--- src/rtl/img_pkg.sv ---
// Shared widths, window type and helpers for the 3x3 Sobel edge filter.
// Latency: n/a (package only).
// Backpressure: n/a (package only).
package img_pkg;

  localparam int PIX_W  = 24;
  localparam int GRAY_W = 8;
  localparam int GRAD_W = 11;
  localparam int MAG_W  = 12;

  // Magnitudes above this value are clamped before being replicated to RGB.
  localparam logic [MAG_W-1:0] MAG_SAT = 12'd255;

  typedef logic [GRAY_W-1:0]        gray_t;
  typedef logic signed [GRAD_W-1:0] grad_t;
  typedef logic [MAG_W-1:0]         mag_t;

  // Indexed [row][col]: row 0 is the top (last) line, col 0 is the oldest column.
  typedef gray_t [2:0][2:0] win3x3_t;

  // Absolute value of a gradient; |g| <= 1020 by construction, so no overflow.
  function automatic mag_t grad_abs(grad_t g);
    grad_t pos;
    pos = g[GRAD_W-1] ? -g : g;
    return mag_t'($unsigned(pos));
  endfunction

endpackage

--- src/rtl/img_win3x3.sv ---
// 3x3 gray window shifted per valid column, with column/row position and border flag.
// Latency: 1 cycle from valid_i to a registered window/border/valid_o.
// Backpressure: none; every valid_i beat is accepted, no beat without valid_i.
module img_win3x3
  import img_pkg::*;
#(
  parameter int IMG_WIDTH  = 1280,
  parameter int IMG_HEIGHT = 720
) (
  input  logic             clk,
  input  logic             reset,
  input  logic             valid_i,
  input  logic [PIX_W-1:0] last_img_data,
  input  logic [PIX_W-1:0] cur_img_data,
  input  logic [PIX_W-1:0] next_img_data,
  output win3x3_t          win_o,
  output logic             border_o,
  output logic             valid_o
);

  localparam int COL_W = $clog2((IMG_WIDTH  > 1) ? IMG_WIDTH  : 2);
  localparam int ROW_W = $clog2((IMG_HEIGHT > 1) ? IMG_HEIGHT : 2);

  logic [COL_W-1:0] col_q, col_d;
  logic [ROW_W-1:0] row_q, row_d;
  win3x3_t          win_q, win_d;
  logic             border_q, border_d;
  logic             vld_q;

  // Upstream replicates gray into all three bytes; only the low byte is used.
  logic unused_hi;
  assign unused_hi = ^{last_img_data[PIX_W-1:GRAY_W],
                       cur_img_data[PIX_W-1:GRAY_W],
                       next_img_data[PIX_W-1:GRAY_W]};

  // Next-state: shift the window, tag the beat's border status, advance position.
  always_comb begin
    col_d    = col_q;
    row_d    = row_q;
    win_d    = win_q;
    border_d = border_q;
    if (valid_i) begin
      for (int r = 0; r < 3; r++) begin
        win_d[r][0] = win_q[r][1];
        win_d[r][1] = win_q[r][2];
      end
      win_d[0][2] = last_img_data[GRAY_W-1:0];
      win_d[1][2] = cur_img_data[GRAY_W-1:0];
      win_d[2][2] = next_img_data[GRAY_W-1:0];
      // The window is only fully inside the line from column 2 onward.
      border_d = (col_q < COL_W'(2)) || (row_q == '0) ||
                 (row_q == ROW_W'(IMG_HEIGHT - 1));
      if (col_q == COL_W'(IMG_WIDTH - 1)) begin
        col_d = '0;
        row_d = (row_q == ROW_W'(IMG_HEIGHT - 1)) ? '0 : row_q + 1'b1;
      end else begin
        col_d = col_q + 1'b1;
      end
    end
  end

  // State registers; reset clears position, window and the in-flight tag.
  always_ff @(posedge clk) begin
    if (reset) begin
      col_q    <= '0;
      row_q    <= '0;
      win_q    <= '0;
      border_q <= 1'b0;
      vld_q    <= 1'b0;
    end else begin
      col_q    <= col_d;
      row_q    <= row_d;
      win_q    <= win_d;
      border_q <= border_d;
      vld_q    <= valid_i;
    end
  end

  assign win_o    = win_q;
  assign border_o = border_q;
  assign valid_o  = vld_q;

endmodule

--- src/rtl/img_sobel_3x3.sv ---
// Sobel 3x3 edge magnitude (|Gx|+|Gy|, clamped to 255); binary output with IMG_SOBEL_BINARY_EN.
// Latency: 3 cycles valid_i -> valid_o (window reg, gradient reg, output reg).
// Backpressure: none; one valid_o per valid_i, gaps preserved, reset drops in-flight beats.
module img_sobel_3x3
  import img_pkg::*;
#(
  parameter int IMG_WIDTH  = 1280,
  parameter int IMG_HEIGHT = 720
) (
  input  logic              clk,
  input  logic              reset,
  input  logic              valid_i,
  input  logic [PIX_W-1:0]  last_img_data,
  input  logic [PIX_W-1:0]  cur_img_data,
  input  logic [PIX_W-1:0]  next_img_data,
  input  logic [GRAY_W-1:0] threshold,
  output logic [PIX_W-1:0]  img_data_o,
  output logic              valid_o
);

  win3x3_t win;
  logic    win_vld;
  logic    win_border;

  img_win3x3 #(
    .IMG_WIDTH (IMG_WIDTH),
    .IMG_HEIGHT(IMG_HEIGHT)
  ) u_win (
    .clk          (clk),
    .reset        (reset),
    .valid_i      (valid_i),
    .last_img_data(last_img_data),
    .cur_img_data (cur_img_data),
    .next_img_data(next_img_data),
    .win_o        (win),
    .border_o     (win_border),
    .valid_o      (win_vld)
  );

  grad_t gx_d, gy_d;
  grad_t gx_q, gy_q;
  logic  border2_q;
  logic  vld2_q;

  // Gradient kernels: Gx = right column minus left, Gy = bottom row minus top.
  always_comb begin
    gx_d = (grad_t'(win[0][2]) + (grad_t'(win[1][2]) <<< 1) + grad_t'(win[2][2]))
         - (grad_t'(win[0][0]) + (grad_t'(win[1][0]) <<< 1) + grad_t'(win[2][0]));
    gy_d = (grad_t'(win[2][0]) + (grad_t'(win[2][1]) <<< 1) + grad_t'(win[2][2]))
         - (grad_t'(win[0][0]) + (grad_t'(win[0][1]) <<< 1) + grad_t'(win[0][2]));
  end

  // Gradient stage register, loaded only for real beats.
  always_ff @(posedge clk) begin
    if (reset) begin
      gx_q      <= '0;
      gy_q      <= '0;
      border2_q <= 1'b0;
      vld2_q    <= 1'b0;
    end else begin
      vld2_q <= win_vld;
      if (win_vld) begin
        gx_q      <= gx_d;
        gy_q      <= gy_d;
        border2_q <= win_border;
      end
    end
  end

  mag_t             mag;
  logic [PIX_W-1:0] pix_d;
  logic [PIX_W-1:0] pix_q;
  logic             vld3_q;

`ifdef IMG_SOBEL_BINARY_EN
  // Binarise against the threshold seen in this cycle; borders are forced low.
  always_comb begin
    mag   = grad_abs(gx_q) + grad_abs(gy_q);
    pix_d = (mag >= MAG_W'(threshold)) ? {PIX_W{1'b1}} : '0;
    if (border2_q) pix_d = '0;
  end
`else
  logic [GRAY_W-1:0] sat;
  logic              unused_thr;
  assign unused_thr = ^threshold;

  // Clamp the magnitude to 8 bits and replicate to gray RGB; borders are forced low.
  always_comb begin
    mag   = grad_abs(gx_q) + grad_abs(gy_q);
    sat   = (mag > MAG_SAT) ? MAG_SAT[GRAY_W-1:0] : mag[GRAY_W-1:0];
    pix_d = {sat, sat, sat};
    if (border2_q) pix_d = '0;
  end
`endif

  // Output stage register.
  always_ff @(posedge clk) begin
    if (reset) begin
      pix_q  <= '0;
      vld3_q <= 1'b0;
    end else begin
      vld3_q <= vld2_q;
      if (vld2_q) pix_q <= pix_d;
    end
  end

  assign img_data_o = pix_q;
  assign valid_o    = vld3_q;

endmodule
--- config.mk ---
export PLATFORM = ihp-sg13g2
export DESIGN_NAME = img_sobel_3x3
export DESIGN_NICKNAME = d
export VERILOG_FILES = /design/src/rtl/img_pkg.sv /design/src/rtl/img_win3x3.sv /design/src/rtl/img_sobel_3x3.sv
export SDC_FILE = /design/constraint.sdc
export NUM_CORES = 1
export LEC_CHECK = 0
export ABC_AREA = 1
export BUFFER_PORTS_ARGS = -buffer_cell sg13g2_buf_4
export CORE_MARGIN = 20
export CORE_UTILIZATION = 40
export DETAILED_ROUTE_END_ITERATION = 10
export PLACE_DENSITY_LB_ADDON = 0.2
export SYNTH_ARGS = -nofsm -noshare
export SYNTH_HDL_FRONTEND = slang
export SYNTH_HIERARCHICAL = 1
export SYNTH_SLANG_ARGS = --single-unit
--- constraint.sdc ---
create_clock -name clk -period 4.35 [get_ports clk]
set_clock_uncertainty 0.1 [all_clocks]
set_input_delay 0.87 -clock clk [delete_from_list [all_inputs] [get_ports clk]]
set_output_delay 0.87 -clock clk [all_outputs]
set_load 0.02 [all_outputs]
==> results of run 1 <==
-- worst max path at each step --
stage	endpoint	slack (ns)	cells after the start
2_1_floorplan	gy_q[9]	2.34	24
3_3_place_gp	u_win/win_o[48]	1.98	9
3_5_place_dp	u_win/win_o[1]	1.97	9
4_1_cts	gy_q[9]	2.10	24
5_1_grt	gy_q[9]	1.88	22
6_report	gy_q[9]	2.11	24
-- kinds of logic after synthesis --
kind of cell / count (synthesis)
buffers and inverters: 209
AND/OR/NAND/NOR: 378
flip-flops: 127
XOR/XNOR: 145
AO/OA/AOI/OAI: 289
other: 2
-- per-stage QoR --
stage / setup slack, ns / area [um2] / std cells / power (W) / utilization (%)
after global placement: 1.98 / 17100 / 1321 / 0.00286 / 45.2
after detailed placement: 1.97 / 17100 / 1321 / 0.00288 / 45.2
after floorplan: 2.34 / 16400 / 1275 / 0.00268 / -
after global routing: 1.88 / 18700 / 1371 / 0.00462 / 49.2
final: 2.11 / 18700 / 1371 / 0.00438 / 49.2
after CTS: 2.10 / 18700 / 1371 / 0.00442 / 49.2
-- worst max-delay path, stage by stage, from the launching register on --
cell and delay, ns:
dfrbpq_1 0.24, xnor2_1 0.20, xnor2_1 0.16, nand2_2 0.08
nand2_2 0.06, xor2_1 0.14, nand2b_2 0.08, nand2_2 0.05
nand2b_2 0.06, nand3_1 0.06, nand2_2 0.07, o21ai_1 0.17
nand2_2 0.08, nand2_2 0.05, nand2_2 0.05, nand2_2 0.04
nand2_2 0.05, nand2_2 0.04, nand2_2 0.05, nand2_2 0.05
nand2_2 0.06, nand2_2 0.04, nand2_2 0.06, nand2_2 0.05
a21oi_2 0.05
-- cell type report --
type / instances / share of cell area [%]
tie cells: 127 / 4.94
clock inverters: 1 / 0.0292
inverters: 155 / 4.56
multi-input cells: 812 / 43.2
repair buffers: 100 / 5.87
clock buffers: 49 / 8.06
flip-flops and latches: 127 / 33.4
-- routing by layer --
| layer | vias to the layer above | wire [um] | track usage, % |
|---|---|---|---|
| Metal4 | 0 | 121 | 0 |
| Metal5 | - | 0 | 0 |
| Metal1 | 4120 | - | - |
| Metal2 | 2979 | 12100 | 13.1 |
| Metal3 | 18 | 11900 | 11.0 |
-- where the power goes --
group	switching (W)	internal [W]
Sequential	0.0000611	0.00170
Clock	0.000433	0.00109
Combinational	0.000613	0.000486
-- sequential cells by signal, indices dropped and copies added, names as in the netlist --
name            flops
border2_q           1
img_data_o          8
u_win/col_q        11
gy_q               10
u_win/row_q        10
valid_o             1
u_win/border_o      1
gx_q               11
u_win/valid_o       1
vld2_q              1
u_win/win_o        72
-- synthesized netlist by cell type --
cell type	instances
a21o_1	1
a21oi_1	153
a21oi_2	8
a22oi_1	9
and2_1	2
and3_1	2
buf_1	51
buf_2	3
dfrbpq_1	127
inv_1	151
inv_2	4
nand2_1	124
nand2_2	46
nand2b_1	27
nand2b_2	7
nand3_1	42
nand3b_1	1
nand4_1	8
nor2_1	68
nor2_2	3
nor2b_1	18
nor2b_2	1
nor3_1	18
nor3_2	2
nor4_1	4
o21ai_1	118
or2_1	4
or4_1	1
tiehi	2
xnor2_1	98
xor2_1	47
==> reports/metrics.cfg, run 1 <==
[timing]
slew_headroom_pct = 87.0
worst_hold_slack_ns = 0.182
setup_tns_ns = 0
fin_crit_ns = 2.24
setup_viol = 0
period_share_pct = 51.4
finalMaxSlewViolations = 0
rsz0062_at_grt = no
drv_fanout = 1
finalHoldViolCount = 0
clock.fmax_mhz = 447
tightestPinTransition_ns = 0.325

[status]
violations = max-fanout violations
status = finished with violations

[routing]
vias = 7117
firstDrtPassIters = 4
drc = 0
viasPerCell = 5.19
dr.first_iter.drc_count = 211
postRouteAntennaNets = 0
routedWlPerCell_um = 17.6
wl_um = 24100

[die]
floorplan.rows = 51
fp.coreArea_mm2 = 0.0379
taps = 0
die_h_um = 237
die_width_um = 237
initial_utilization_pct = 41.0
fp.dieArea_mm2 = 0.0562
ios = 108

[synthesis]
synth_xor_xnor_area_share_pct = 13.5
syn_inst = 1150
ys_seq_area_share_pct = 40.0
synth_area_mm2 = 0.0155
synth_compound_area_share_pct = 17.3
synth_seq_cells = 127
synth.area.top_cells = dfrbpq_1 40%, xnor2_1 9.2%, a21oi_1 8.9%, o21ai_1 6.9%, nand2_1 5.8%
synth.avg_cell_area_um2 = 13.5
synth_comb_area_leader = simple AND/OR/NAND/NOR gates
ys_types = 31
yosys.area_share.simple_pct = 21.0
yosysTopAreaCellShare_pct = 40.0
synth_mux_area_share_pct = 0
yosys.area.top_type = dfrbpq_1
yosys_warnings = 4

[placement]
dp_hpwl_um = 19200
port_buffers = 51
gp_congestion = 0.497

[finish]
area_growth_pct = 20.0
layout_commonest_cell = a21oi_1
final_layout_size_suffix_gt1_share_pct = 12.5
seq_area_mm2 = 0.00622
fin_nets = 1455
insertedDiodeCount = 0
multi_input_area_mm2 = 0.00805
n_fill_cell = 2332
layout_common_cells = 153 x a21oi_1, 152 x inv_1, 127 x dfrbpq_1, 127 x tiehi, 124 x nand2_1

[flow_run]
cap_viol_max_count = 0

[critical_path]
reg2reg_to = gy_q[9]
startpoint = u_win/win_o[19]
path_class = flop to flop
r2r_slack_ns = 2.11
crit_required_ns = 4.50
arrival_ns = 2.38
reg2reg_depth = 24
crit_path_max_fanout = 5
startpoint_type = flop
end_kind = flop
r2r_start = u_win/win_o[19]

[clocking]
numCtsBuffers = 49
holdBufCountCts = 0
cts_tree = done
postCtsSetupBuffers = 0
insertion_delay_ns = 0.37
cts_max_level = 5
cts-root-buf = buf_8
cts_sinks = 127
clk_path_buf_depth = 3
ctsResizeCount = 0
clkTransAtPathRegs_ns = 0.02

[grt]
grt.overflow.total = 0
grt_max_degree = 17
grtUsageTotal_pct = 5.97
grt_pass1_wl_um = 40700
antenna_found_initial = 0
grt_pass1_vias = 7338

[hold_path]
hold_depth = 2
hold_path_end = valid_o
hp-start = vld2_q
hold_path.class = flop to flop

[pwr]
p_per_area_mw_per_mm2 = 235
power.leakage_nw = 1290
peakVddDrop_v = 0.00488

Power figures use the tool's default switching activity.
==> inputs of run 2 (changes only) <==
- clock period: 4.35 -> 2.2 ns (I/O delays scaled with it)
==> reports/metrics.cfg, run 2 (synthesis results as in run 1) <==
[timing]
fin_crit_ns = 2.12  ; -0.114 ns
setup_viol = 0  ; unchanged
drv_fanout = 1  ; unchanged
slew_headroom_pct = 88.1  ; +1.1 points
rsz0062_at_grt = yes
finalHoldViolCount = 0  ; unchanged
layout_setup_ws_ns = 0.0766  ; -2.04 ns
period_share_pct = 96.5  ; +45 points
finalMaxSlewViolations = 0  ; unchanged
clock.fmax_mhz = 471  ; +5.4%
tightestPinTransition_ns = 0.299  ; -0.0265 ns

[die]
fp.dieArea_mm2 = 0.0562  ; unchanged
fp.coreArea_mm2 = 0.0379  ; unchanged
taps = 0  ; unchanged
die_width_um = 237  ; unchanged
ios = 108  ; unchanged
floorplan.rows = 51  ; unchanged
initial_utilization_pct = 41.0  ; unchanged
die_h_um = 237  ; unchanged

[clocking]
cts_max_level = 5  ; unchanged
cts_sinks = 127  ; unchanged
clkTransAtPathRegs_ns = 0.02  ; about the same
numCtsBuffers = 49  ; unchanged
insertion_delay_ns = 0.38  ; about the same
cts-root-buf = buf_8
clk_path_buf_depth = 3  ; unchanged
holdBufCountCts = 0  ; unchanged
cts_tree = done

[finish]
area_growth_pct = 23.7
insertedDiodeCount = 0  ; unchanged
final_layout_size_suffix_gt1_share_pct = 14.4  ; +1.9 points
largest_reg_flops = 72  ; unchanged
layout_commonest_cell = inv_1
stdcell_count = 1430  ; +4.3%
fin_nets = 1514  ; +4.1%
layout_common_cells = 150 x inv_1, 144 x a21oi_1, 127 x tiehi

[critical_path]
end_kind = flop
crit_path_max_fanout = 6  ; +1
r2r_start = u_win/win_o[2]
reg2reg_depth = 27  ; +13%
slowest_delay_ns = 0.23  ; about the same
reg2reg_to = gy_q[10]
arrival_ns = 2.27  ; -0.11 ns
r2r_slack_ns = 0.08  ; -2.04 ns
startpoint_type = flop
slowest_stage = dfrbpq_1
path_class = flop to flop
crit_path_frequent_cell = nand2_2
crit_required_ns = 2.35  ; -2.15 ns

[hold_path]
hp-start = valid_i
hold_path.class = primary input to flop
hold_path_end = u_win/win_o[22]
hold_depth = 2  ; unchanged

[routing]
firstDrtPassIters = 4  ; unchanged
wl_um = 25300  ; +5.1%
drc = 0  ; unchanged
routedWlPerCell_um = 17.7  ; +0.76%
wl_metal3_um = 12100  ; +1.7%
metal4_length_um = 280  ; +130%
wl_metal2_um = 13000  ; +7.2%
vias = 7397  ; +3.9%
postRouteAntennaNets = 0  ; unchanged
dr.first_iter.drc_count = 197  ; -6.6%
viasPerCell = 5.17  ; -0.35%

[grt]
grtUsageTotal_pct = 6.22  ; +0.25 points
grt_pass1_vias = 7626  ; +3.9%
grt_pass1_wl_um = 42400  ; +4.1%
antenna_found_initial = 0  ; unchanged
grt.overflow.total = 0  ; unchanged
grt_max_degree = 17  ; unchanged

[placement]
gp_congestion = 0.498  ; +0.26%
port_buffers = 51  ; unchanged
pre_cts_ws_ns = 0.0164  ; -1.95 ns
dp_cells = 1347  ; +2.0%
dp_hpwl_um = 19700  ; +2.4%

[pwr]
peakVddDrop_v = 0.00688  ; +41%
power.leakage_nw = 1270  ; -1.3%
p_total_w = 0.00893  ; +100%
p_per_area_mw_per_mm2 = 465  ; +98%

[status]
violations = max-fanout violations
status = finished with violations

[flow_run]
cap_viol_max_count = 0  ; unchanged

-- run 2: cell type report --
| type | count | area [um2] |
|---|---|---|
| tie | 127 | 922 |
| clock buffer | 49 | 1500 |
| timing repair buffer | 159 | 1560 |
| fill | 2250 | 18700 |
| sequential | 127 | 6240 |
| inverter | 155 | 855 |
| clock inverter | 1 | 5.44 |
| multi-input combinational | 812 | 8130 |
-- run 2: how the worst max path moves through the flow --
stage / from / end / slack (ns) / cells past startpoint
2_1_floorplan: u_win/win_o[19] / gy_q[9] / 0.19 / 24
3_3_place_gp: u_win/win_o[17] / gx_q[10] / 0.04 / 22
3_5_place_dp: u_win/win_o[51] / gx_q[10] / 0.02 / 21
4_1_cts: u_win/win_o[51] / gx_q[10] / 0.004 / 22
5_1_grt: u_win/win_o[18] / gy_q[10] / -0.1 / 27
6_report: u_win/win_o[2] / gy_q[10] / 0.08 / 27
-- run 2: worst max-delay path, delay by kind of cell (launching register included) --
kind	cells	cell delay (ns)
buf+inv	4	0.31
flops	1	0.23
simple gates	20	1.11
compound gates	3	0.27
-- run 2: power by group --
part           internal (W)  total, W  switching [W]
clock network       0.00215   0.00302       0.000861
logic               0.00112   0.00244        0.00132
registers           0.00336   0.00347       0.000111
total               0.00663   0.00893        0.00229
-- run 2: what timing repair did --
item,CTS,global route
setup endpoints to repair,2,16
resized for setup,0,28
pin swaps,1,36
setup buffers,1,32
-- run 2: metrics by stage --
stage	hold slack [ns]	setup TNS (ns)	area (um2)	utilization [%]
finish	0.121	0	19200	50.7
floorplan	0.167	0	16400	-
detailed placement	0.183	0	17300	45.7
CTS	0.102	0	18900	49.7
global placement	0.176	0	17300	45.7
global route	0.0559	-0.436	19200	50.7
-- run 2: routing by layer --
metal	vias to the layer above	track usage (%)	share of wire, %
Metal3	39	11.0	48
Metal4	0	0	1.1
Metal5	-	0	0
Metal2	3128	14.1	51
Metal1	4230	-	-
